The PDK used here is ASAP7 with modified .lib files: the timing, capacitance and power values were changed, while the .lef, .gds and wire RC files are unchanged. All results below are for the modified .lib, and differ from what the original PDK gives.

## src/rtl/palette_arbiter.sv

```systemverilog
// -----------------------------------------------------------------------------
// palette_arbiter
//
// Shares one 16-entry RGB444 palette between NUM_REQ pixel sources. Each cycle
// at most one pending colour-index request is granted (round-robin, starting
// at the requester after the last one served). The looked-up colour is
// returned one cycle later in a registered output stage tagged with the
// requester ID.
//
// Optional feature macro: PALETTE_WRITE_EN
//   defined   : wr_en/wr_addr/wr_rgb ports exist; palette is 16x12 registers
//               that return to their power-up colours on reset.
//   undefined : palette is a constant table (logic/ROM), unaffected by reset.
//
// Ports:
//   Clk        in   rising-edge clock
//   Reset_n    in   asynchronous active-low reset
//   req        in   [NUM_REQ]    request per requester, held until acked
//   req_index  in   [NUM_REQ*4]  colour index, requester i at [4i+3:4i]
//   ack        out  [NUM_REQ]    one-hot accept strobe (combinational)
//   out_valid  out  output stage holds a result
//   out_ready  in   downstream consumes the result
//   out_red/out_green/out_blue  out [4] looked-up colour
//   out_id     out  [ID_W]       requester that produced the result
//   wr_en/wr_addr/wr_rgb  in     palette write port (PALETTE_WRITE_EN only)
// -----------------------------------------------------------------------------
module palette_arbiter #(
  parameter int NUM_REQ = 4,
  parameter int ID_W    = 2
) (
  input  logic                 Clk,
  input  logic                 Reset_n,
  input  logic [NUM_REQ-1:0]   req,
  input  logic [NUM_REQ*4-1:0] req_index,
  output logic [NUM_REQ-1:0]   ack,
  output logic                 out_valid,
  input  logic                 out_ready,
  output logic [3:0]           out_red,
  output logic [3:0]           out_green,
  output logic [3:0]           out_blue,
  output logic [ID_W-1:0]      out_id
`ifdef PALETTE_WRITE_EN
  ,
  input  logic                 wr_en,
  input  logic [3:0]           wr_addr,
  input  logic [11:0]          wr_rgb
`endif
);

  typedef enum logic {
    ST_IDLE = 1'b0,
    ST_FULL = 1'b1
  } state_t;

  // Power-up palette colours, {R,G,B}.
  function automatic logic [11:0] palette_reset_value(input logic [3:0] idx);
    case (idx)
      4'd0:    return 12'h9AA;
      4'd1:    return 12'h232;
      4'd2:    return 12'h777;
      4'd3:    return 12'hDDE;
      4'd4:    return 12'h563;
      4'd5:    return 12'h8A7;
      4'd6:    return 12'hDD9;
      4'd7:    return 12'h888;
      4'd8:    return 12'h443;
      4'd9:    return 12'h685;
      4'd10:   return 12'h665;
      4'd11:   return 12'h111;
      4'd12:   return 12'hBCD;
      4'd13:   return 12'hAB8;
      4'd14:   return 12'h8A3;
      4'd15:   return 12'h352;
      default: return 12'h000;
    endcase
  endfunction

  state_t            state_q;
  state_t            state_d;
  logic [ID_W-1:0]   ptr_q;
  logic [ID_W-1:0]   ptr_d;
  logic [11:0]       out_rgb_q;
  logic [11:0]       out_rgb_d;
  logic [ID_W-1:0]   out_id_q;
  logic [ID_W-1:0]   out_id_d;

  logic              grant_ok;
  logic              grant_vld;
  logic [ID_W-1:0]   grant_id;
  logic [ID_W-1:0]   cand;
  logic [3:0]        sel_index;
  logic [11:0]       lookup_rgb;

`ifdef PALETTE_WRITE_EN
  logic [11:0]       pal_q [16];
  logic [11:0]       pal_d [16];

  // Palette write path: a write lands at the edge whether or not the output is stalled.
  always_comb begin
    for (int e = 0; e < 16; e++) begin
      pal_d[e] = pal_q[e];
    end
    if (wr_en) begin
      pal_d[wr_addr] = wr_rgb;
    end else begin
      pal_d[wr_addr] = pal_q[wr_addr];
    end
  end

  // Palette storage; reset restores the power-up colours.
  always_ff @(posedge Clk or negedge Reset_n) begin
    if (!Reset_n) begin
      for (int e = 0; e < 16; e++) begin
        pal_q[e] <= palette_reset_value(4'(e));
      end
    end else begin
      for (int e = 0; e < 16; e++) begin
        pal_q[e] <= pal_d[e];
      end
    end
  end
`endif

  // Round-robin search from ptr; ack is suppressed while the output cannot load or in reset.
  always_comb begin
    grant_ok  = Reset_n && ((state_q == ST_IDLE) || out_ready);
    grant_vld = 1'b0;
    grant_id  = {ID_W{1'b0}};
    cand      = {ID_W{1'b0}};
    for (int k = 0; k < NUM_REQ; k++) begin
      cand = ID_W'((int'(ptr_q) + k) % NUM_REQ);
      if (!grant_vld && req[cand]) begin
        grant_vld = 1'b1;
        grant_id  = cand;
      end else begin
        grant_vld = grant_vld;
      end
    end
    if (!grant_ok) begin
      grant_vld = 1'b0;
    end else begin
      grant_vld = grant_vld;
    end
  end

  // Ack decode, palette lookup of the winner's index, and pointer advance.
  always_comb begin
    sel_index = req_index[{grant_id, 2'b00} +: 4];
`ifdef PALETTE_WRITE_EN
    // Reads the registered palette, so a same-cycle write is not yet visible.
    lookup_rgb = pal_q[sel_index];
`else
    lookup_rgb = palette_reset_value(sel_index);
`endif
    if (grant_vld) begin
      ack = {{(NUM_REQ-1){1'b0}}, 1'b1} << grant_id;
      if (grant_id == ID_W'(NUM_REQ - 1)) begin
        ptr_d = {ID_W{1'b0}};
      end else begin
        ptr_d = grant_id + {{(ID_W-1){1'b0}}, 1'b1};
      end
      out_rgb_d = lookup_rgb;
      out_id_d  = grant_id;
    end else begin
      ack       = {NUM_REQ{1'b0}};
      ptr_d     = ptr_q;
      out_rgb_d = out_rgb_q;
      out_id_d  = out_id_q;
    end
  end

  // Output-stage FSM next state: a grant always fills; ready without a grant drains.
  always_comb begin
    case (state_q)
      ST_IDLE: begin
        if (grant_vld) begin
          state_d = ST_FULL;
        end else begin
          state_d = ST_IDLE;
        end
      end
      ST_FULL: begin
        if (grant_vld) begin
          state_d = ST_FULL;
        end else if (out_ready) begin
          state_d = ST_IDLE;
        end else begin
          state_d = ST_FULL;
        end
      end
      default: state_d = ST_IDLE;
    endcase
  end

  // Output-stage FSM outputs, decoded from the state register only.
  always_comb begin
    case (state_q)
      ST_FULL: out_valid = 1'b1;
      ST_IDLE: out_valid = 1'b0;
      default: out_valid = 1'b0;
    endcase
  end

  // State, pointer and result registers.
  always_ff @(posedge Clk or negedge Reset_n) begin
    if (!Reset_n) begin
      state_q   <= ST_IDLE;
      ptr_q     <= {ID_W{1'b0}};
      out_rgb_q <= 12'h000;
      out_id_q  <= {ID_W{1'b0}};
    end else begin
      state_q   <= state_d;
      ptr_q     <= ptr_d;
      out_rgb_q <= out_rgb_d;
      out_id_q  <= out_id_d;
    end
  end

  assign out_red   = out_rgb_q[11:8];
  assign out_green = out_rgb_q[7:4];
  assign out_blue  = out_rgb_q[3:0];
  assign out_id    = out_id_q;

endmodule

```

## config.mk

```make
export PLATFORM = asap7
export DESIGN_NAME = palette_arbiter
export DESIGN_NICKNAME = d
export VERILOG_FILES = /design/src/rtl/palette_arbiter.sv
export SDC_FILE = /design/constraint.sdc
export NUM_CORES = 1
export LEC_CHECK = 0
export BC_NLDM_LIB_FILES = /design/modified/asap7sc7p5t_AO_RVT_FF_nldm_211120.lib /design/modified/asap7sc7p5t_INVBUF_RVT_FF_nldm_220122.lib /design/modified/asap7sc7p5t_OA_RVT_FF_nldm_211120.lib /design/modified/asap7sc7p5t_SIMPLE_RVT_FF_nldm_211120.lib /design/modified/asap7sc7p5t_SEQ_RVT_FF_nldm_220123.lib
export BUFFER_PORTS_ARGS = -buffer_cell BUFx2_ASAP7_75t_R
export CAP_MARGIN = 20
export CORE_ASPECT_RATIO = 2
export CORE_MARGIN = 1
export CORE_UTILIZATION = 55
export CORNER = BC
export CTS_BUF_LIST = BUFx8_ASAP7_75t_R
export DETAILED_ROUTE_END_ITERATION = 10
export PLACE_DENSITY = 0.83
export REMOVE_ABC_BUFFERS = 1
export SLEW_MARGIN = 40
export SYNTH_ARGS = -nofsm -noshare
export SYNTH_HDL_FRONTEND = slang
export SYNTH_SLANG_ARGS = --single-unit
export TNS_END_PERCENT = 20
```

## constraint.sdc

```tcl
# times in ps, capacitances in fF
create_clock -name Clk -period 240 [get_ports Clk]
set_input_delay 36 -clock Clk [delete_from_list [all_inputs] [get_ports Clk]]
set_output_delay 36 -clock Clk [all_outputs]
set_load 10 [all_outputs]
```

## asap7_excerpts/config.mk

```make
# Some lines of asap7/config.mk
# The design's config.mk overrides what is set with ?=.
export DONT_USE_CELLS          = *x1p*_ASAP7* *xp*_ASAP7*
export DONT_USE_CELLS          += SDF* ICG*
export IO_PLACER_H             ?= M4
export IO_PLACER_V             ?= M5
export PLACE_DENSITY ?= 0.60
export MIN_ROUTING_LAYER       ?= M2
export MIN_CLK_ROUTING_LAYER   ?= M4
export MAX_ROUTING_LAYER       ?= M7
```

## asap7_excerpts/tech.lef

```lef
# Some lines of asap7/lef/asap7_tech_1x_201209.lef
LAYER M2
  TYPE ROUTING ;
  DIRECTION HORIZONTAL ;
  WIDTH 0.018 ;
  PITCH 0.045 0.036 ;
END M2
LAYER M3
  TYPE ROUTING ;
  DIRECTION VERTICAL ;
  PITCH 0.036 ;
  WIDTH 0.018 ;
END M3
LAYER M4
  TYPE ROUTING ;
  DIRECTION HORIZONTAL ;
  PITCH 0.048 ;
  WIDTH 0.024 ;
END M4
LAYER M5
  TYPE ROUTING ;
  DIRECTION VERTICAL ;
  PITCH 0.048 ;
  WIDTH 0.024 ;
END M5
LAYER M6
  TYPE ROUTING ;
  DIRECTION HORIZONTAL ;
  PITCH 0.064 ;
  WIDTH 0.032 ;
END M6
LAYER M7
  TYPE ROUTING ;
  DIRECTION VERTICAL ;
  PITCH 0.064 ;
  WIDTH 0.032 ;
  TYPE ROUTING ;
  DIRECTION VERTICAL ;
END M7
# Some lines of asap7/lef/asap7sc7p5t_28_R_1x_220121a.lef
SITE asap7sc7p5t
  CLASS CORE ;
  SIZE 0.054 BY 0.270 ;
END asap7sc7p5t
```

## asap7_excerpts/setRC.tcl

```tcl
# Some lines of asap7/setRC.tcl
# kohm/um and fF/um, for estimates until the routed wires are extracted.
set_layer_rc -layer M2 -resistance 4.62311E-02 -capacitance 1.84542E-01
set_layer_rc -layer M3 -resistance 3.63251E-02 -capacitance 1.53955E-01
set_layer_rc -layer M4 -resistance 2.03083E-02 -capacitance 1.89434E-01
set_layer_rc -layer M5 -resistance 1.93005E-02 -capacitance 1.71593E-01
set_layer_rc -layer M6 -resistance 1.18619E-02 -capacitance 1.76146E-01
set_layer_rc -layer M7 -resistance 1.25311E-02 -capacitance 1.47030E-01
set_wire_rc -signal -resistance 3.23151E-02 -capacitance 1.73323E-01
set_wire_rc -clock -resistance 5.13971E-02 -capacitance 1.44549E-01
```

## asap7_excerpts/modified/cells.lib

```liberty
/* Modified .lib (not the original ASAP7 values) */
/* An excerpt, not the whole library; the values are the modified ones that the flow read. It holds,
   for a selection of cell families, the type with the most total area after synthesis (run 1). Some
   cells of the worst setup path after synthesis (run 1) are included. Some of that path's arcs have
   their delay table, with only the index points near the path's slews and loads. Where several
   tables fit an arc's edges, the slowest sets its delay; tables that set no delay on this path are
   left out. The other tables are samples, cut to their first index points. All files have the units
   and conditions of the first. Everything else is left out. */
/* /design/modified/asap7sc7p5t_AO_RVT_FF_nldm_211120.lib (modified) */
library (asap7sc7p5t_AO_RVT_FF_nldm_211120) {
  delay_model : table_lookup;
  capacitive_load_unit (1,ff);
  leakage_power_unit : "1pW";
  time_unit : "1ps";
  voltage_unit : "1V";
  nom_voltage : 0.77;
  lu_table_template (delay_template_7x7_x1) {
    variable_1 : input_net_transition;
    variable_2 : total_output_net_capacitance;
  }
  power_lut_template (power_template_7x7_x1) {
    variable_1 : input_transition_time;
    variable_2 : total_output_net_capacitance;
  }
  cell (AO21x1_ASAP7_75t_R) {
    area : 0.08748;
    leakage_power () {
      value : 240.304;
    }
    pin (Y) {
      direction : output;
      function : "(A1 * A2) + (B)";
      internal_power () {
        related_pin : "B";
        when : "(!A1 * !A2)";
        rise_power (power_template_7x7_x1) {
          index_1 ("5, 10, 20");
          index_2 ("0.72, 1.44");
          values ( \
            "0.0984048, 0.103034", \
            "0.0936798, 0.0974892", \
            "0.0909132, 0.0943663" \
          );
        }
      }
    }
    pin (A1) {
      direction : input;
      capacitance : 0.489806;
      rise_capacitance : 0.489806;
      fall_capacitance : 0.483162;
    }
    pin (A2) {
      direction : input;
      capacitance : 0.500997;
      rise_capacitance : 0.500997;
      fall_capacitance : 0.500861;
    }
    pin (B) {
      direction : input;
      capacitance : 0.501226;
      rise_capacitance : 0.495186;
      fall_capacitance : 0.501226;
    }
  }
  cell (AOI22x1_ASAP7_75t_R) {
    area : 0.1458;
    pin (Y) {
      direction : output;
      function : "(!A1 * !B1) + (!A1 * !B2) + (!A2 * !B1) + (!A2 * !B2)";
      timing () {
        related_pin : "B1";
        timing_sense : negative_unate;
        timing_type : combinational;
        when : "(!A1 * A2 * B2)";
        cell_rise (delay_template_7x7_x1) {
          index_1 ("5, 10");
          index_2 ("0.72, 1.44");
          values ( \
            "6.53962, 7.84126", \
            "7.40411, 8.70933" \
          );
        }
      }
    }
    pin (A1) {
      direction : input;
      capacitance : 0.947139;
      rise_capacitance : 0.947139;
      fall_capacitance : 0.933717;
    }
    pin (A2) {
      direction : input;
      capacitance : 1.05462;
      rise_capacitance : 1.05462;
      fall_capacitance : 1.05428;
    }
    pin (B1) {
      direction : input;
      capacitance : 0.87152;
      rise_capacitance : 0.870943;
      fall_capacitance : 0.87152;
    }
    pin (B2) {
      direction : input;
      capacitance : 0.986362;
      rise_capacitance : 0.974821;
      fall_capacitance : 0.986362;
    }
  }
}
/* /design/modified/asap7sc7p5t_INVBUF_RVT_FF_nldm_220122.lib (modified) */
library (asap7sc7p5t_INVBUF_RVT_FF_nldm_211120) {
  lu_table_template (delay_template_7x7_x1) {
    variable_1 : input_net_transition;
    variable_2 : total_output_net_capacitance;
  }
  cell (BUFx2_ASAP7_75t_R) {
    area : 0.0729;
    leakage_power () {
      value : 127.859;
    }
    pin (Y) {
      direction : output;
      function : "A";
    }
    pin (A) {
      direction : input;
      capacitance : 0.571272;
      rise_capacitance : 0.571272;
      fall_capacitance : 0.570939;
    }
  }
  cell (BUFx6f_ASAP7_75t_R) {
    area : 0.1458;
    pin (Y) {
      direction : output;
      function : "A";
      timing () {
        related_pin : "A";
        timing_sense : positive_unate;
        timing_type : combinational;
        cell_fall (delay_template_7x7_x1) {
          index_1 ("5, 10, 20");
          index_2 ("2.88, 5.76, 11.52, 23.04");
          values ( \
            "11.6621, 13.293, 16.0337, 20.8956", \
            "13.3651, 14.9841, 17.745, 22.5971", \
            "16.4406, 18.0847, 20.795, 25.6444" \
          );
        }
      }
    }
    pin (A) {
      direction : input;
      capacitance : 1.31983;
      rise_capacitance : 1.31983;
      fall_capacitance : 1.31632;
    }
  }
  cell (INVx1_ASAP7_75t_R) {
    area : 0.04374;
    leakage_power () {
      value : 47.9458;
    }
    pin (Y) {
      direction : output;
      function : "!A";
    }
    pin (A) {
      direction : input;
      capacitance : 0.594833;
      rise_capacitance : 0.5948;
      fall_capacitance : 0.594833;
    }
  }
  cell (INVx2_ASAP7_75t_R) {
    area : 0.05832;
    pin (Y) {
      direction : output;
      function : "!A";
      timing () {
        related_pin : "A";
        timing_sense : negative_unate;
        timing_type : combinational;
        cell_fall (delay_template_7x7_x1) {
          index_1 ("5, 10");
          index_2 ("1.44, 2.88, 5.76");
          values ( \
            "3.53467, 4.90149, 7.57539", \
            "4.41523, 6.08321, 8.81371" \
          );
        }
      }
    }
    pin (A) {
      direction : input;
      capacitance : 1.14879;
      rise_capacitance : 1.14796;
      fall_capacitance : 1.14879;
    }
  }
}
/* /design/modified/asap7sc7p5t_OA_RVT_FF_nldm_211120.lib (modified) */
library (asap7sc7p5t_OA_RVT_FF_nldm_211120) {
  lu_table_template (delay_template_7x7_x1) {
    variable_1 : input_net_transition;
    variable_2 : total_output_net_capacitance;
  }
  power_lut_template (power_template_7x7_x1) {
    variable_1 : input_transition_time;
    variable_2 : total_output_net_capacitance;
  }
  cell (OA211x2_ASAP7_75t_R) {
    area : 0.11664;
    pin (Y) {
      direction : output;
      function : "(A1 * B * C) + (A2 * B * C)";
      timing () {
        related_pin : "B";
        timing_sense : positive_unate;
        timing_type : combinational;
        when : "(A1 * A2 * C)";
        cell_fall (delay_template_7x7_x1) {
          index_1 ("5, 10, 20, 40");
          index_2 ("1.44, 2.88");
          values ( \
            "30.9408, 34.4243", \
            "32.8569, 36.3364", \
            "36.6415, 40.1259", \
            "45.0632, 48.5085" \
          );
        }
      }
      timing () {
        related_pin : "C";
        timing_sense : positive_unate;
        timing_type : combinational;
        when : "(A1 * A2 * B)";
        cell_fall (delay_template_7x7_x1) {
          index_1 ("5, 10");
          index_2 ("1.44, 2.88, 5.76");
          values ( \
            "32.8439, 36.3582, 41.9416", \
            "34.6914, 38.2218, 43.8208" \
          );
        }
      }
    }
    pin (A1) {
      direction : input;
      capacitance : 0.416698;
      rise_capacitance : 0.413212;
      fall_capacitance : 0.416698;
    }
    pin (A2) {
      direction : input;
      capacitance : 0.439223;
      rise_capacitance : 0.438952;
      fall_capacitance : 0.439223;
    }
    pin (B) {
      direction : input;
      capacitance : 0.336503;
      rise_capacitance : 0.336503;
      fall_capacitance : 0.331324;
    }
    pin (C) {
      direction : input;
      capacitance : 0.344391;
      rise_capacitance : 0.344391;
      fall_capacitance : 0.338139;
    }
  }
  cell (OA21x2_ASAP7_75t_R) {
    area : 0.10206;
    leakage_power () {
      value : 258.097;
    }
    pin (Y) {
      direction : output;
      function : "(A1 * B) + (A2 * B)";
      timing () {
        related_pin : "A1";
        timing_sense : positive_unate;
        timing_type : combinational;
        cell_fall (delay_template_7x7_x1) {
          index_1 ("5, 10, 20");
          index_2 ("1.44, 2.88");
          values ( \
            "20.5564, 23.564", \
            "21.8473, 24.8487", \
            "24.5082, 27.5003" \
          );
        }
      }
      internal_power () {
        related_pin : "B";
        when : "(!A1 * A2)";
        rise_power (power_template_7x7_x1) {
          index_1 ("5, 10, 20");
          index_2 ("1.44, 2.88, 5.76");
          values ( \
            "0.291852, 0.305358, 0.320409", \
            "0.283921, 0.296531, 0.312382", \
            "0.277529, 0.286552, 0.292111" \
          );
        }
      }
    }
    pin (A1) {
      direction : input;
      capacitance : 0.476135;
      rise_capacitance : 0.469792;
      fall_capacitance : 0.476135;
    }
    pin (A2) {
      direction : input;
      capacitance : 0.499337;
      rise_capacitance : 0.499337;
      fall_capacitance : 0.499284;
    }
    pin (B) {
      direction : input;
      capacitance : 0.489967;
      rise_capacitance : 0.489967;
      fall_capacitance : 0.484524;
    }
  }
  cell (OA22x2_ASAP7_75t_R) {
    area : 0.1458;
    pin (Y) {
      direction : output;
      function : "(A1 * B1) + (A1 * B2) + (A2 * B1) + (A2 * B2)";
      timing () {
        related_pin : "A2";
        timing_sense : positive_unate;
        timing_type : combinational;
        when : "(!A1 * B1 * !B2)";
        cell_fall (delay_template_7x7_x1) {
          index_1 ("5, 10, 20");
          index_2 ("2.88, 5.76");
          values ( \
            "24.4553, 29.6325", \
            "26.1656, 31.3541", \
            "29.7063, 34.8945" \
          );
        }
      }
    }
    pin (A1) {
      direction : input;
      capacitance : 0.470327;
      rise_capacitance : 0.46444;
      fall_capacitance : 0.470327;
    }
    pin (A2) {
      direction : input;
      capacitance : 0.500185;
      rise_capacitance : 0.499952;
      fall_capacitance : 0.500185;
    }
    pin (B1) {
      direction : input;
      capacitance : 0.433666;
      rise_capacitance : 0.433666;
      fall_capacitance : 0.433401;
    }
    pin (B2) {
      direction : input;
      capacitance : 0.476019;
      rise_capacitance : 0.476019;
      fall_capacitance : 0.470948;
    }
  }
}
/* /design/modified/asap7sc7p5t_SIMPLE_RVT_FF_nldm_211120.lib (modified) */
library (asap7sc7p5t_SIMPLE_RVT_FF_nldm_250407) {
  lu_table_template (delay_template_7x7) {
    variable_1 : input_net_transition;
    variable_2 : total_output_net_capacitance;
  }
  cell (AND2x2_ASAP7_75t_R) {
    area : 0.08748;
    cell_leakage_power : 253.149;
    leakage_power () {
      value : 253.149;
    }
    pin (Y) {
      direction : output;
      function : "(A * B)";
      timing () {
        related_pin : "A";
        timing_sense : positive_unate;
        timing_type : combinational;
        cell_rise (delay_template_7x7) {
          index_1 ("5, 10");
          index_2 ("1.44, 2.88");
          values ( \
            "18.4713, 21.6342", \
            "19.7043, 22.8641" \
          );
        }
      }
    }
    pin (A) {
      direction : input;
      capacitance : 0.554216;
      rise_capacitance : 0.554216;
      fall_capacitance : 0.543151;
    }
    pin (B) {
      direction : input;
      capacitance : 0.565471;
      rise_capacitance : 0.564616;
      fall_capacitance : 0.565471;
    }
  }
  cell (NAND2x1_ASAP7_75t_R) {
    area : 0.08748;
    cell_leakage_power : 194.971;
    leakage_power () {
      value : 194.971;
    }
    pin (Y) {
      direction : output;
      function : "(!A) + (!B)";
      timing () {
        related_pin : "A";
        timing_sense : negative_unate;
        timing_type : combinational;
        cell_rise (delay_template_7x7) {
          index_1 ("5, 10");
          index_2 ("0.72, 1.44, 2.88");
          values ( \
            "8.68553, 10.9281, 15.2872", \
            "10.5213, 12.7772, 17.166" \
          );
        }
      }
    }
    pin (A) {
      direction : input;
      capacitance : 1.07898;
      rise_capacitance : 1.07898;
      fall_capacitance : 1.04531;
    }
    pin (B) {
      direction : input;
      capacitance : 1.08055;
      rise_capacitance : 1.07894;
      fall_capacitance : 1.08055;
    }
  }
  cell (NOR2x1_ASAP7_75t_R) {
    area : 0.08748;
    cell_leakage_power : 81.6538;
    leakage_power () {
      value : 81.6538;
    }
    pin (Y) {
      direction : output;
      function : "(!A * !B)";
      timing () {
        related_pin : "A";
        timing_sense : negative_unate;
        timing_type : combinational;
        cell_rise (delay_template_7x7) {
          index_1 ("5, 10");
          index_2 ("0.72, 1.44, 2.88");
          values ( \
            "5.01103, 6.40619, 9.13493", \
            "5.91112, 7.35081, 10.0932" \
          );
        }
      }
    }
    pin (A) {
      direction : input;
      capacitance : 0.871552;
      rise_capacitance : 0.8422;
      fall_capacitance : 0.871552;
    }
    pin (B) {
      direction : input;
      capacitance : 0.883352;
      rise_capacitance : 0.883352;
      fall_capacitance : 0.881784;
    }
  }
  cell (OR3x1_ASAP7_75t_R) {
    area : 0.08748;
    cell_leakage_power : 102.657;
    leakage_power () {
      value : 102.657;
    }
    pin (Y) {
      direction : output;
      function : "(A) + (B) + (C)";
      timing () {
        related_pin : "A";
        timing_sense : positive_unate;
        timing_type : combinational;
        cell_rise (delay_template_7x7) {
          index_1 ("5, 10, 20");
          index_2 ("0.72, 1.44");
          values ( \
            "11.3835, 13.7554", \
            "12.9871, 15.362", \
            "15.1775, 17.5866" \
          );
        }
      }
    }
    pin (A) {
      direction : input;
      capacitance : 0.647158;
      rise_capacitance : 0.647158;
      fall_capacitance : 0.645942;
    }
    pin (B) {
      direction : input;
      capacitance : 0.607055;
      rise_capacitance : 0.595445;
      fall_capacitance : 0.607055;
    }
    pin (C) {
      direction : input;
      capacitance : 0.639805;
      rise_capacitance : 0.626831;
      fall_capacitance : 0.639805;
    }
  }
  cell (TIEHIx1_ASAP7_75t_R) {
    area : 0.04374;
    cell_leakage_power : 1.93726;
    leakage_power () {
      value : 1.93726;
    }
    pin (H) {
      direction : output;
      function : "1";
    }
  }
  cell (XNOR2x2_ASAP7_75t_R) {
    area : 0.16038;
    cell_leakage_power : 367.389;
    leakage_power () {
      value : 367.389;
    }
    pin (Y) {
      direction : output;
      function : "(A * B) + (!A * !B)";
      timing () {
        related_pin : "A";
        timing_sense : non_unate;
        timing_type : combinational;
        cell_rise (delay_template_7x7) {
          index_1 ("5, 10");
          index_2 ("1.44, 2.88, 5.76");
          values ( \
            "16.3809, 18.1721, 21.3881", \
            "17.2937, 19.0892, 22.3019" \
          );
        }
      }
    }
    pin (A) {
      direction : input;
      capacitance : 0.865792;
      rise_capacitance : 0.860664;
      fall_capacitance : 0.865792;
    }
    pin (B) {
      direction : input;
      capacitance : 0.811472;
      rise_capacitance : 0.811472;
      fall_capacitance : 0.734574;
    }
  }
}
/* /design/modified/asap7sc7p5t_SEQ_RVT_FF_nldm_220123.lib (modified) */
library (asap7sc7p5t_SEQ_RVT_FF_nldm_220123) {
  lu_table_template (delay_template_7x7) {
    variable_1 : input_net_transition;
    variable_2 : total_output_net_capacitance;
  }
  power_lut_template (passive_power_template_7x1) {
    variable_1 : input_transition_time;
  }
  cell (DFFASRHQNx1_ASAP7_75t_R) {
    area : 0.37908;
    leakage_power () {
      value : 467.144;
    }
    pin (QN) {
      direction : output;
      function : "IQN";
      timing () {
        related_pin : "CLK";
        timing_sense : non_unate;
        timing_type : rising_edge;
        cell_rise (delay_template_7x7) {
          index_1 ("5, 10");
          index_2 ("0.72, 1.44, 2.88");
          values ( \
            "27.3385, 29.9521, 34.266", \
            "28.4597, 31.0807, 35.3967" \
          );
        }
      }
    }
    pin (CLK) {
      direction : input;
      capacitance : 0.402522;
      rise_capacitance : 0.402522;
      fall_capacitance : 0.402366;
      internal_power () {
        when : "(!D * !RESETN * !SETN * !QN)";
        rise_power (passive_power_template_7x1) {
          index_1 ("5, 10, 20");
          values ( \
            "0.22746, 0.224169, 0.220981" \
          );
        }
      }
    }
    pin (D) {
      direction : input;
      capacitance : 0.498743;
      rise_capacitance : 0.498743;
      fall_capacitance : 0.496409;
    }
    pin (RESETN) {
      direction : input;
      capacitance : 0.642327;
      rise_capacitance : 0.642327;
      fall_capacitance : 0.640242;
    }
    pin (SETN) {
      direction : input;
      capacitance : 0.931568;
      rise_capacitance : 0.929688;
      fall_capacitance : 0.931568;
    }
    ff (IQN,IQNN) {
      clear : "!SETN";
      clocked_on : "CLK";
      next_state : "!D";
      preset : "!RESETN";
    }
  }
}
```

Results with the modified .lib:
# After elaboration in Yosys (flattened, before gate mapping)
# Memories as Yosys holds them, arrays and structs flattened. A register that Yosys moved wholly into a read port is not among the register bits.
# Index checks and enable logic that the tools add are counted.
word_totals:
  romBits: 192
  memories: 1
  register_bits: 5
  input_bits: 23
  elab_cells: 49
classes:
  eq_ne: 1
  bitwise: 1
  n_mux: 24
  n_reduce_logical: 9
  n_lt_le_gt_ge: 4
  add_sub_neg: 4
  shift: 2
memory_table:
  columns: ["name", "depth", "word_bits", "rd", "rd_ports_with_merged_regs", "write_ports", "line", "source"]
  rows:
  - ["(name not given)", 16, 12, 1, 1, 0, "57", "case (idx)"]
op_table:
  columns: ["operator", "count"]
  rows:
  - ["$shiftx A16 B5 Y4", 1]
  - ["$lt A2 B3 Y1 const B", 4]
  - ["$mux W1", 12]
  - ["$mux W2", 5]
  - ["$bmux W1 S2", 4]
  - ["$add A2 B1 Y2 const B", 2]
  - ["$add A2 B2 Y2 const B", 2]
  - ["$logic_and A1 B1 Y1", 4]
  - ["$logic_not A1 Y1", 4]
  - ["$mux W4", 1]
  - ["$pmux W1 S2", 2]
  - ["$shl A1 B2 Y4 const A", 1]
  - ["$eq A2 B2 Y1 const B", 1]
  - ["$logic_or A1 B1 Y1", 1]
  - ["$not A1 Y1", 1]

# Longest topological paths before layout
# Gate-level depths: netlist (run 1).
logic_depth:
  depth_word: 15
  mapped_depth: 11

# Least setup slack after synthesis (run 1)
# No wires, ideal clock.
synth_timing:
  path_type: "in2reg"
  from: "input req[1]"
  to: "register out_rgb_q[0]"
  slack_ps: 12.6
  arrival_ps: 216.3
  path_stages: 10
  cell_sequence: "INVx2 > OA211x2 > OA21x2 > BUFx6f > AO21x1 > OA22x2 > BUFx6f > OA211x2 > AO21x1 > AOI22x1"
synth_between:
  elab_chain_cells: 13
  elab_cells_between_ends: 24
  classes_between: "shift: 1; mux: 17; reduce/logical: 6"
synth_lines:
  columns: ["item", "line", "source"]
  rows:
  - ["start: declaration", "33", "input logic [NUM_REQ-1:0] req,"]
  - ["$bmux W1 S2", "132", "if (!grant_vld && req[cand]) begin"]
  - ["$mux W1 (not written as such)", "132", null]
  - ["$mux W1", "132", null]
  - ["$logic_not A1 Y1", "132", null]
  - ["$logic_and A1 B1 Y1", "132", null]
  - ["$mux W1", "132", null]
  - ["$logic_not A1 Y1", "132", null]
  - ["$logic_and A1 B1 Y1", "132", null]
  - ["$mux W1", "132", null]
  - ["$logic_not A1 Y1", "132", null]
  - ["$logic_and A1 B1 Y1", "132", null]
  - ["$mux W2 / $mux W1 (equally long branches)", "132", null]
  - ["$shiftx A16 B5 Y4 / $mux W1 (equally long branches)", "148, 139", null]
  - ["end: declaration", "82", "logic [11:0] out_rgb_q;"]
# Several ways; a longest one is shown, not always the timed one. The select of a mux whose other input is x is not followed.
# A chain may end at the register's enable or synchronous reset.

# Worst setup path in the final report (run 1)
layout_timing:
  from: "register ptr_q[1]"
  to: "output ack[2]"
layout_between:
  elab_chain_cells: 14
  elab_cells_between_ends: 28
  classes_between: "add/sub: 3; shift: 1; mux: 18; reduce/logical: 6"
layout_lines:
  columns: ["item", "line", "source"]
  rows:
  - ["start: declaration", "80", "logic [ID_W-1:0] ptr_q;"]
  - ["start signal: assignment", "208", "ptr_q <= {ID_W{1'b0}};"]
  - ["start signal: assignment", "213", "ptr_q <= ptr_d;"]
  - ["parallel branches: the longest is 13 deep, another holds $add A2 B1 Y2", null, null]
  - ["$mux W4 *", "155", "if (grant_vld) begin"]
  - ["end: declaration", "35", "output logic [NUM_REQ-1:0] ack,"]
# Every way passes the cells marked *. The select of a mux whose other input is x is not followed.

# The excerpt's cells in the synthesized netlist (run 1)
synth_cells_by_type:
  columns: ["lib_cell", "count", "total_area_um2"]
  rows:
  - ["DFFASRHQNx1", 17, 6.444]
  - ["AO21x1", 23, 2.012]
  - ["OA21x2", 14, 1.429]
  - ["AND2x2", 14, 1.225]
  - ["NAND2x1", 13, 1.137]
  - ["OA211x2", 7, 0.816]
  - ["INVx1", 18, 0.787]
  - ["OR3x1", 6, 0.525]
  - ["XNOR2x2", 3, 0.481]
  - ["AOI22x1", 3, 0.437]
  - ["BUFx2", 6, 0.437]
  - ["BUFx6f", 3, 0.437]
  - ["OA22x2", 2, 0.292]
  - ["NOR2x1", 1, 0.087]
  - ["INVx2", 1, 0.058]
  - ["TIEHIx1", 1, 0.044]
  - ["other types (17)", 34, 4.505]
  - ["all cells", 166, 21.156]

# Worst setup path after synthesis (run 1), arc by arc
# No wires, ideal clock.
synth_launch:
  path_type: "in2reg"
  input_arrival_ps: 36.0
synth_path_arcs:
  columns: ["lib_cell", "pins", "edge_in_out", "input_slew_ps", "load_cap_fF", "cell_delay_ps", "t_out_ps"]
  rows:
  - ["INVx2", "A to Y", "rise to fall", 0.0, 1.24, 2.5, 38.5]
  - ["OA211x2", "C to Y", "fall to fall", 2.5, 1.42, 31.9, 70.4]
  - ["OA21x2", "A1 to Y", "fall to fall", 13.6, 1.32, 22.5, 92.9]
  - ["BUFx6f", "A to Y", "fall to fall", 9.5, 5.18, 14.5, 107.4]
  - ["AO21x1", "B to Y", "fall to fall", 7.8, 1.53, 12.6, 120.0]
  - ["OA22x2", "A2 to Y", "fall to fall", 7.7, 4.57, 28.4, 148.4]
  - ["BUFx6f", "A to Y", "fall to fall", 19.6, 8.22, 19.1, 167.6]
  - ["OA211x2", "B to Y", "fall to fall", 10.7, 0.50, 30.8, 198.4]
  - ["AO21x1", "B to Y", "fall to fall", 10.7, 0.87, 11.7, 210.1]
  - ["AOI22x1", "B1 to Y", "fall to rise", 5.5, 0.50, 6.2, 216.3]
synth_capture:
  arrival_ps: 216.3
  required_ps: 229.0
  slack_ps: 12.6

Results with the modified .lib:
==> results of run 1 <==
-- kinds of logic (layout without fill, tap and decap cells) --
logic type,after synthesis,count (layout),synth area share [%]
other cells,1,17,0.2068
xor+xnor,4,4,3.101
compound gates,69,70,37.77
flops,17,17,30.46
buf+inv,33,85,10.75
simple gates,42,42,17.71
-- power by group --
| part | switching (mW) | total [mW] | internal, mW |
|---|---|---|---|
| logic | 0.458 | 0.824 | 0.366 |
| clock network | 0.0298 | 0.0704 | 0.0406 |
| registers | 0.0258 | 0.147 | 0.121 |
-- flip-flops by register name (all words and copies together) (netlist names) --
name / flops
out_rgb_q: 12
ptr_q: 2
state_q: 1
out_id: 2
-- worst max-delay path: cells and delay by family, from the launching register on --
family	cells	cell delay (ps)
AO/OA/AOI/OAI	2	59
buffers and inverters	2	44
AND/OR/NAND/NOR	1	21
flip-flops	1	41
-- synthesized netlist by cell type, drive strengths merged --
cell,n
DFFASRHQN,17
OA211,7
AOI21,1
OAI22,2
INV,19
AO32,4
OR4,1
AND4,2
XNOR2,4
AO21,23
OA22,2
AND2,14
AOI22,3
AO221,4
OA21,14
OR3,7
NAND2,13
AO22,1
TIEHI,1
OAI21,4
NOR2,1
BUF,14
AND3,4
AO211,4
-- metal layers --
metal	vias to the layer above	track usage, %
M6	0	0
M7	-	0
M4	18	2.544
M1	707	-
M3	115	16.51
M5	0	2.160
M2	962	14.20
-- worst paths after layout --
path	cells after the start	endpoint	from	slack, ps
worst min-delay path	3	state_q$_DFF_PN0_	out_ready	20
worst min register to register	1	out_rgb_q[3]$_DFFE_PN0P_	out_rgb_q[3]$_DFFE_PN0P_	26
worst max register to register	8	out_rgb_q[9]$_DFFE_PN0P_	ptr_q[1]$_DFFE_PN0P_	9
min in group asynchronous	2	state_q$_DFF_PN0_	Reset_n	20
max in group asynchronous	2	out_rgb_q[7]$_DFFE_PN0P_	Reset_n	209
worst max-delay path	5	ack[2]	ptr_q[1]$_DFFE_PN0P_	4
-- area by class of cell --
cell class | instances | share of cell area, %
inverters | 19 | 3.024
clock buffers | 3 | 1.877
clock inverters | 1 | 0.1564
repair buffers | 62 | 17.73
well taps | 64 | 6.674
tie cells | 17 | 2.659
flip-flops and latches | 17 | 23.04
multi-input cells | 116 | 44.84
-- timing repair --
item	CTS	global route
setup buffers	0	4
endpoints found under the setup margin	0	4
gates resized for setup	0	1
-- layout by cell type (no fill, tap or decap), types with 2 or more instances in the layout --
| cell | n |
|---|---|
| AND2x2 | 14 |
| AND3x1 | 4 |
| AO211x2 | 4 |
| AO21x1 | 23 |
| AO221x1 | 3 |
| AO32x1 | 4 |
| AOI22x1 | 3 |
| BUFx2 | 40 |
| BUFx3 | 20 |
| BUFx6f | 2 |
| BUFx8 | 3 |
| DFFASRHQNx1 | 17 |
| INVx1 | 19 |
| NAND2x1 | 13 |
| OA211x2 | 7 |
| OA21x2 | 14 |
| OA22x2 | 3 |
| OAI21x1 | 4 |
| OAI22x1 | 2 |
| OR3x1 | 6 |
| TIEHIx1 | 17 |
| XNOR2x2 | 3 |
==> run summary, run 1 <==
Outcome: completed
Detailed-route wire length: 432 um
Pin count of the biggest net entering global routing: 20
Average routed wire per standard cell: 1.445 um
Diode count: 0
GRT Util Overall: 7.335%
Clk buf depth: 2
Power density over the cells: 37250 nW/um^2
Final hold slack: 19.62 ps
Max-cap violations: 0
Die height: 10.77 um
Setup TNS: 0 ps
Post-Syn Instances: 166
Post-Place Cells: 290
Synth warnings: 1
First-pass DRT Iterations: 3
Fin util: 74.92%
Cts hold-fix bufs: 0
CP max-delay cell: DFFASRHQNx1
DRC: 0
FF/Latch Area: 6.444 sq um
DR WL M4: 41 um
Final worst-path cycle share: 98.26%
Post-Layout Inst Area: 27.96 sq um
Yosys reg bits: 17
DIE AREA: 68.77 sq um
Footprint of the multi-input gates: 12.54 sq um
Layout area overhead: 32.18%
I/O Pins: 42
Via density: 6.027
Share of layout cells above drive strength 1: 48.51%
Crit start category: flop
Hold crit path type: in -> reg
DRT antenna net count: 0
Via Count: 1802
Average cell area after synthesis: 0.1274 sq um
Nature of the critical path endpoint: output port
Max Freq: 4240 MHz
Crit Path Class: reg -> out
First-pass GRT wire length: 678 um
CTS tree: built
Final-stage net count: 259
# setup viols final: 0
Routability cong.: 0.5022
Final WS setup: 4.168 ps
Worst-margin pin slew: 119.9 ps
Cell Area, Synth: 21.16 sq um
Distinct cells, synth: 33
Skew-Pair Late Insertion Delay: 33 ps
Final Instance Count excl. Fillers: 299
I/O Buffers: 41
Cell accounting for the most synthesized area: DFFASRHQNx1
Largest cells by area after synthesis: DFFASRHQNx1, AO21x1, OA21x2, AND2x2, NAND2x1
Vias in the first global route: 1655
Worst Path Required: 204 ps
Initial core utilization: 56.68%
Final Hold Fails: 0
Critical Path AT: 200 ps
Die Wd: 6.385 um
Hpwl dp: 337.4 um
CTS buffer count: 3
Slew Limit Fails: 0
CP Max Fanout: 5
M3 WL: 231 um
Worst rel slew slack: 62.53%
Sequential share of the synthesized area: 30.46%
Pwr Total: 1.042 mW
Area post-placement: 26.89 sq um
CTS root buf: BUFx8
Period minus WS final: 235.8 ps
Core area: 37.32 sq um
Grt ovf: 0
Top sig layer: M5
Slowest stage delay, CP: 41 ps
Clock transition at path regs: 10 ps
Number of placement rows: 32
RSZ-0062 raised after global routing: false
Worst vdd ir: 13.13 mV
Post-Place Worst Slack: -5.472 ps
Leak Pwr: 31.29 nW
H-tree depth: 1
CP Cell Sequence: OA211x2, OA21x2, BUFx3, AND3x1, BUFx2
# clock sinks: 17
Initial drt markers: 31
M2 wire length: 145 um
Yosys top cell area share: 30.46%
Fillers: 216
Final Skew: 0.8976 ps
Note: power is estimated with default switching activity, not from simulation.
==> run 2: changes to the inputs <==
--- a/config.mk
+++ b/config.mk
@@ -5,16 +5,19 @@
 export SDC_FILE = /design/constraint.sdc
 export NUM_CORES = 1
 export LEC_CHECK = 0
+export ABC_CLOCK_PERIOD_IN_PS = 220
 export BC_NLDM_LIB_FILES = /design/modified/asap7sc7p5t_AO_RVT_FF_nldm_211120.lib /design/modified/asap7sc7p5t_INVBUF_RVT_FF_nldm_220122.lib /design/modified/asap7sc7p5t_OA_RVT_FF_nldm_211120.lib /design/modified/asap7sc7p5t_SIMPLE_RVT_FF_nldm_211120.lib /design/modified/asap7sc7p5t_SEQ_RVT_FF_nldm_220123.lib
 export BUFFER_PORTS_ARGS = -buffer_cell BUFx2_ASAP7_75t_R
 export CAP_MARGIN = 20
+export CELL_PAD_IN_SITES_DETAIL_PLACEMENT = 1
+export CELL_PAD_IN_SITES_GLOBAL_PLACEMENT = 1
 export CORE_ASPECT_RATIO = 2
 export CORE_MARGIN = 1
-export CORE_UTILIZATION = 55
+export CORE_UTILIZATION = 43
 export CORNER = BC
 export CTS_BUF_LIST = BUFx8_ASAP7_75t_R
 export DETAILED_ROUTE_END_ITERATION = 10
-export PLACE_DENSITY = 0.83
+export PLACE_DENSITY_LB_ADDON = 0.1
 export REMOVE_ABC_BUFFERS = 1
 export SLEW_MARGIN = 40
 export SYNTH_ARGS = -nofsm -noshare
==> constraint.sdc (replaced) <==
# times in ps, capacitances in fF
create_clock -name Clk -period 220 [get_ports Clk]
set_input_delay 33 -clock Clk [delete_from_list [all_inputs] [get_ports Clk]]
set_output_delay 33 -clock Clk [all_outputs]
set_load 10 [all_outputs]
Results with the modified .lib:
==> run summary, run 2 (synthesis gave the netlist of run 1 again) <==
Clock transition at path regs: 11 ps
# setup viols final: 12
Pwr Total: 1.227 mW
Vias in the first global route: 1950
Routability cong.: 0.5592
Fillers: 416
Die Wd: 6.959 um
Final-stage net count: 274
# clock sinks: 17
Top delay family on crit path: compound AO/OA/AOI/OAI gates
Hpwl dp: 483.8 um
Initial core utilization: 44.29%
Via density: 5.584
DRC: 0
CTS tree: built
First-pass DRT Iterations: 4
Clk buf depth: 2
RSZ-0062 raised after global routing: true
Average routed wire per standard cell: 1.717 um
I/O Pins: 42
Core area: 47.76 sq um
Pin count of the biggest net entering global routing: 20
Detailed-route wire length: 553 um
Skew-Pair Late Insertion Delay: 34 ps
Commonest non-fill, non-tap cell in the layout: BUFx2
H-tree depth: 1
Max-cap violations: 0
Share of layout cells above drive strength 1: 52.00%
Slew Limit Fails: 0
Via Count: 1798
DRT antenna net count: 0
Final worst-path cycle share: 104.6%
Power density over the cells: 40870 nW/um^2
Initial drt markers: 25
Hold crit path type: in -> reg
Worst-margin pin slew: 116.3 ps
CP bufs+invs: 1
Max Freq: 4346 MHz
Violations in the final reports: negative setup slack
Final Hold Fails: 0
CTS root buf: BUFx8
Grt ovf: 0
CP max-delay cell: DFFASRHQNx1
Outcome: finished, violations left
Crit start category: flop
Period minus WS final: 230.1 ps
Slowest stage delay, CP: 39 ps
Most frequent cells in the layout: BUFx2, BUFx3, AO21x1, INVx1
DIE AREA: 82.94 sq um
Crit Path Class: reg -> reg
I/O Buffers: 41
Leak Pwr: 34.05 nW
Worst vdd ir: 12.01 mV
Layout area overhead: 41.90%
CP Max Fanout: 7
GRT Util Overall: 8.536%
Largest register FFs: 12
Largest Register: out_rgb_q
Final WS setup: -10.09 ps
CP Cell Sequence: OAI21x1, AO221x2, OA21x2, AND2x2, OA22x2, BUFx3, XNOR2x2, OA211x2, AO21x1
Critical Path AT: 253 ps
Nature of the critical path endpoint: flop
Diode count: 0
Number of placement rows: 36
Worst Path Required: 243 ps
Post-Place Worst Slack: -16.94 ps
First-pass GRT wire length: 902 um
CTS buffer count: 3
Die height: 11.92 um
Worst rel slew slack: 63.65%
Final Skew: 1.502 ps
run 2: timing repair:
item,in CTS,in global routing
setup endpoints to repair,13,15
setup buffers,1,0
hold buffers,0,0
gates resized for setup,9,1
pin swaps,3,4
cloned,0,1
run 2: stage by stage:
| step | cell area (sq um) | instances | hold WS [ps] | utilization [%] | setup TNS (ps) |
|---|---|---|---|---|---|
| final | 30.02 | 322 | 15.06 | 62.85 | -78.10 |
| after global routing | 30.02 | 322 | 15.01 | 62.85 | -145.9 |
| after CTS | 29.82 | 321 | 15.02 | 62.42 | -53.11 |
| after detailed placement | 28.81 | 316 | 26.55 | 60.32 | -140.0 |
| after global placement | 28.81 | 316 | 26.33 | 60.32 | -92.02 |
| after floorplan | 20.43 | 168 | 20.49 | - | -21.07 |
run 2: final timing paths:
path,from,to,slack [ps],depth (start not counted)
max reg2reg,ptr_q[1]$_DFFE_PN0P_,out_rgb_q[9]$_DFFE_PN0P_,-10,9
min,out_ready,state_q$_DFF_PN0_,15,3
max,ptr_q[1]$_DFFE_PN0P_,out_rgb_q[9]$_DFFE_PN0P_,-10,9
max in group asynchronous,Reset_n,out_rgb_q[10]$_DFFE_PN0P_,193,2
min in group asynchronous,Reset_n,state_q$_DFF_PN0_,16,2
min reg2reg,out_rgb_q[0]$_DFFE_PN0P_,out_rgb_q[0]$_DFFE_PN0P_,27,1
run 2: where the power goes:
group	internal, mW	switching (mW)
Clock	0.0443	0.0355
Combinational	0.455	0.531
Sequential	0.132	0.0281
run 2: worst min-delay path: stages:
cell	delay, ps
BUFx2	12
INVx1	4
AO21x1	9
run 2: cell type report:
type                    count  area [sq um]  area share (%)
multi-input cells         116         12.66           42.16
flip-flops and latches     17         6.444           21.47
tie cells                  17        0.7436           2.477
clock buffers               3        0.5249           1.748
clock inverters             1       0.04374          0.1457
repair buffers             77         6.663           22.20
inverters                  19        0.8456           2.817
well taps                  72         2.100           6.994
run 2: per-layer routing:
| layer | GRT usage (%) | part of all wire, % | vias up | routed length, um |
|---|---|---|---|---|
| M7 | 0 | 0 | - | 0 |
| M6 | 0 | 0 | 0 | 0 |
| M5 | 2.625 | 3.4 | 0 | 19 |
| M4 | 2.633 | 6.1 | 19 | 34 |
| M3 | 22.78 | 63 | 63 | 346 |
| M2 | 12.39 | 28 | 980 | 153 |
| M1 | - | - | 736 | - |
==> run 3: changes to the inputs <==
==> constraint.sdc (replaced) <==
# times in ps, capacitances in fF
create_clock -name Clk -period 220 [get_ports Clk]
set_input_delay 11 -clock Clk [delete_from_list [all_inputs] [get_ports Clk]]
set_output_delay 11 -clock Clk [all_outputs]
set_load 10 [all_outputs]
Results with the modified .lib:
==> run summary, run 3 (synthesis gave the netlist of run 1 again) <==
Fillers: 407
Crit Path Class: reg -> reg
Critical Path AT: 249 ps
DR WL M4: 28 um
# clock sinks: 17
Setup TNS: -12.00 ps
Hold-critical path endpoint: state_q$_DFF_PN0_
GRT Util Overall: 8.211%
Routability cong.: 0.5771
Die Wd: 6.959 um
Fin util: 61.11%
Clk buf depth: 2
R2R Setup Slk: -5 ps
Worst Reg-to-Reg Cells: 9
Skew-Pair Late Insertion Delay: 34 ps
Final Skew: 1.964 ps
Crit start category: flop
Final-stage net count: 266
Max-cap violations: 0
First-pass GRT wire length: 886 um
Average routed wire per standard cell: 1.720 um
CP max-delay cell: DFFASRHQNx1
H-tree depth: 1
I/O Pins: 42
Initial drt markers: 63
I/O Buffers: 41
Pin count of the biggest net entering global routing: 20
Hold_sp: out_ready
Worst vdd ir: 12.07 mV
Capturing point of the worst reg2reg path: out_rgb_q[9]$_DFFE_PN0P_
Hold crit path type: in -> reg
Vias in the first global route: 1946
Worst Path Required: 243 ps
Footprint of the multi-input gates: 12.80 sq um
Period minus WS final: 225.2 ps
Worst-margin pin slew: 120.5 ps
Core area: 47.76 sq um
FF/Latch Area: 6.444 sq um
Share of layout cells above drive strength 1: 51.24%
Layout area overhead: 37.97%
RSZ-0062 raised after global routing: true
# setup viols final: 5
Worst rel slew slack: 62.36%
Commonest non-fill, non-tap cell in the layout: BUFx2
CTS tree: built
Clock transition at path regs: 11 ps
Via density: 5.806
DIE AREA: 82.94 sq um
Most frequent cells in the layout: BUFx2, BUFx3, AO21x1, INVx1
Slew Limit Fails: 0
Grt ovf: 0
M3 WL: 324 um
CTS buffer count: 3
Number of placement rows: 36
Largest Register: out_rgb_q
Leak Pwr: 33.38 nW
M2 wire length: 172 um
Hpwl dp: 449.7 um
Slowest stage delay, CP: 39 ps
Worst setup path startpoint: ptr_q[1]$_DFFE_PN0P_
Hold path depth: 4
Final Hold Fails: 0
Max Freq: 4441 MHz
Diode count: 0
Detailed-route wire length: 540 um
Power density over the cells: 41100 nW/um^2
Violations in the final reports: negative setup slack
Largest register FFs: 12
Final WS setup: -5.189 ps
Top sig layer: M5
Nature of the critical path endpoint: flop
CTS root buf: BUFx8
Final worst-path cycle share: 102.4%
Initial core utilization: 44.29%
CP Max Fanout: 6
Reg2reg start: ptr_q[1]$_DFFE_PN0P_
DRT antenna net count: 0
Die height: 11.92 um
First-pass DRT Iterations: 3
DRC: 0
Via Count: 1823
CP Cell Sequence: OAI21x1, AO221x2, OA21x2, AND2x4, OA22x2, BUFx3, XNOR2x2, OA211x2, AO21x1
Outcome: finished, violations left
run 3: changes by cell type in the layout (fill, tap and decap cells not counted), moves of 3 or more:
cell / before / now
BUFx3: 32 / 24
BUFx2: 37 / 41
BUFx6f: 8 / 4
AND2x2: 13 / 10
AND2x4: 1 / 4
run 3: power by group:
group	total [mW]	internal (mW)	switching, mW
clock network	0.0815	0.0448	0.0368
logic	0.958	0.435	0.523
registers	0.160	0.132	0.0278
total	1.20	0.612	0.588
run 3: how the worst max path moves through the flow:
stage                          endpoint
3_3_place_gp   out_rgb_q[9]$_DFFE_PN0P_
5_1_grt        out_rgb_q[9]$_DFFE_PN0P_
2_1_floorplan  out_rgb_q[2]$_DFFE_PN0P_
6_report       out_rgb_q[9]$_DFFE_PN0P_
4_1_cts        out_rgb_q[9]$_DFFE_PN0P_
3_5_place_dp   out_rgb_q[9]$_DFFE_PN0P_
run 3: repair_timing:
action | in CTS | in global routing
cloned | 1 | 0
hold buffers | 2 | 0
hold endpoints to repair | 18 | 0
pin swaps | 7 | 3
gates resized for setup | 2 | 6
setup endpoints to repair | 7 | 9
setup buffers | 3 | 0
run 3: area by class of cell:
type / instances / area share (%)
Multi-Input combinational cell: 116 / 43.86
Clock inverter: 1 / 0.1998
Inverter: 19 / 2.897
Sequential cell: 17 / 22.08
Tie cell: 17 / 2.547
Tap cell: 72 / 7.193
Clock buffer: 3 / 1.798
Timing Repair Buffer: 69 / 19.43
run 3: worst max-delay path, delay by kind of cell (launching register included):
kind                   cells  cell delay, ps
AO/OA/AOI/OAI              6             117
XOR/XNOR                   1              17
buffers and inverters      1              19
flip-flops                 1              39
AND/OR/NAND/NOR            1              22
run 3: routing by layer:
metal	global-route usage, %	up-vias
M1	-	720
M2	13.72	1020
M3	21.05	67
M4	2.086	16
M5	2.120	0
M6	0	0
M7	0	-
run 3: through the flow:
stage | instance area, sq um | worst slack [ps] | hold slack [ps] | power [mW] | cells
2_1_floorplan | 20.43 | -7.586 | -1.509 | 0.8591 | 168
3_3_place_gp | 27.76 | 0.8769 | 26.37 | 1.068 | 304
3_5_place_dp | 27.76 | -3.615 | 26.79 | 1.082 | 304
4_1_cts | 28.97 | -2.538 | 5.471 | 1.188 | 314
5_1_grt | 29.19 | -9.207 | 6.697 | 1.239 | 314
6_report | 29.19 | -5.189 | 5.234 | 1.200 | 314
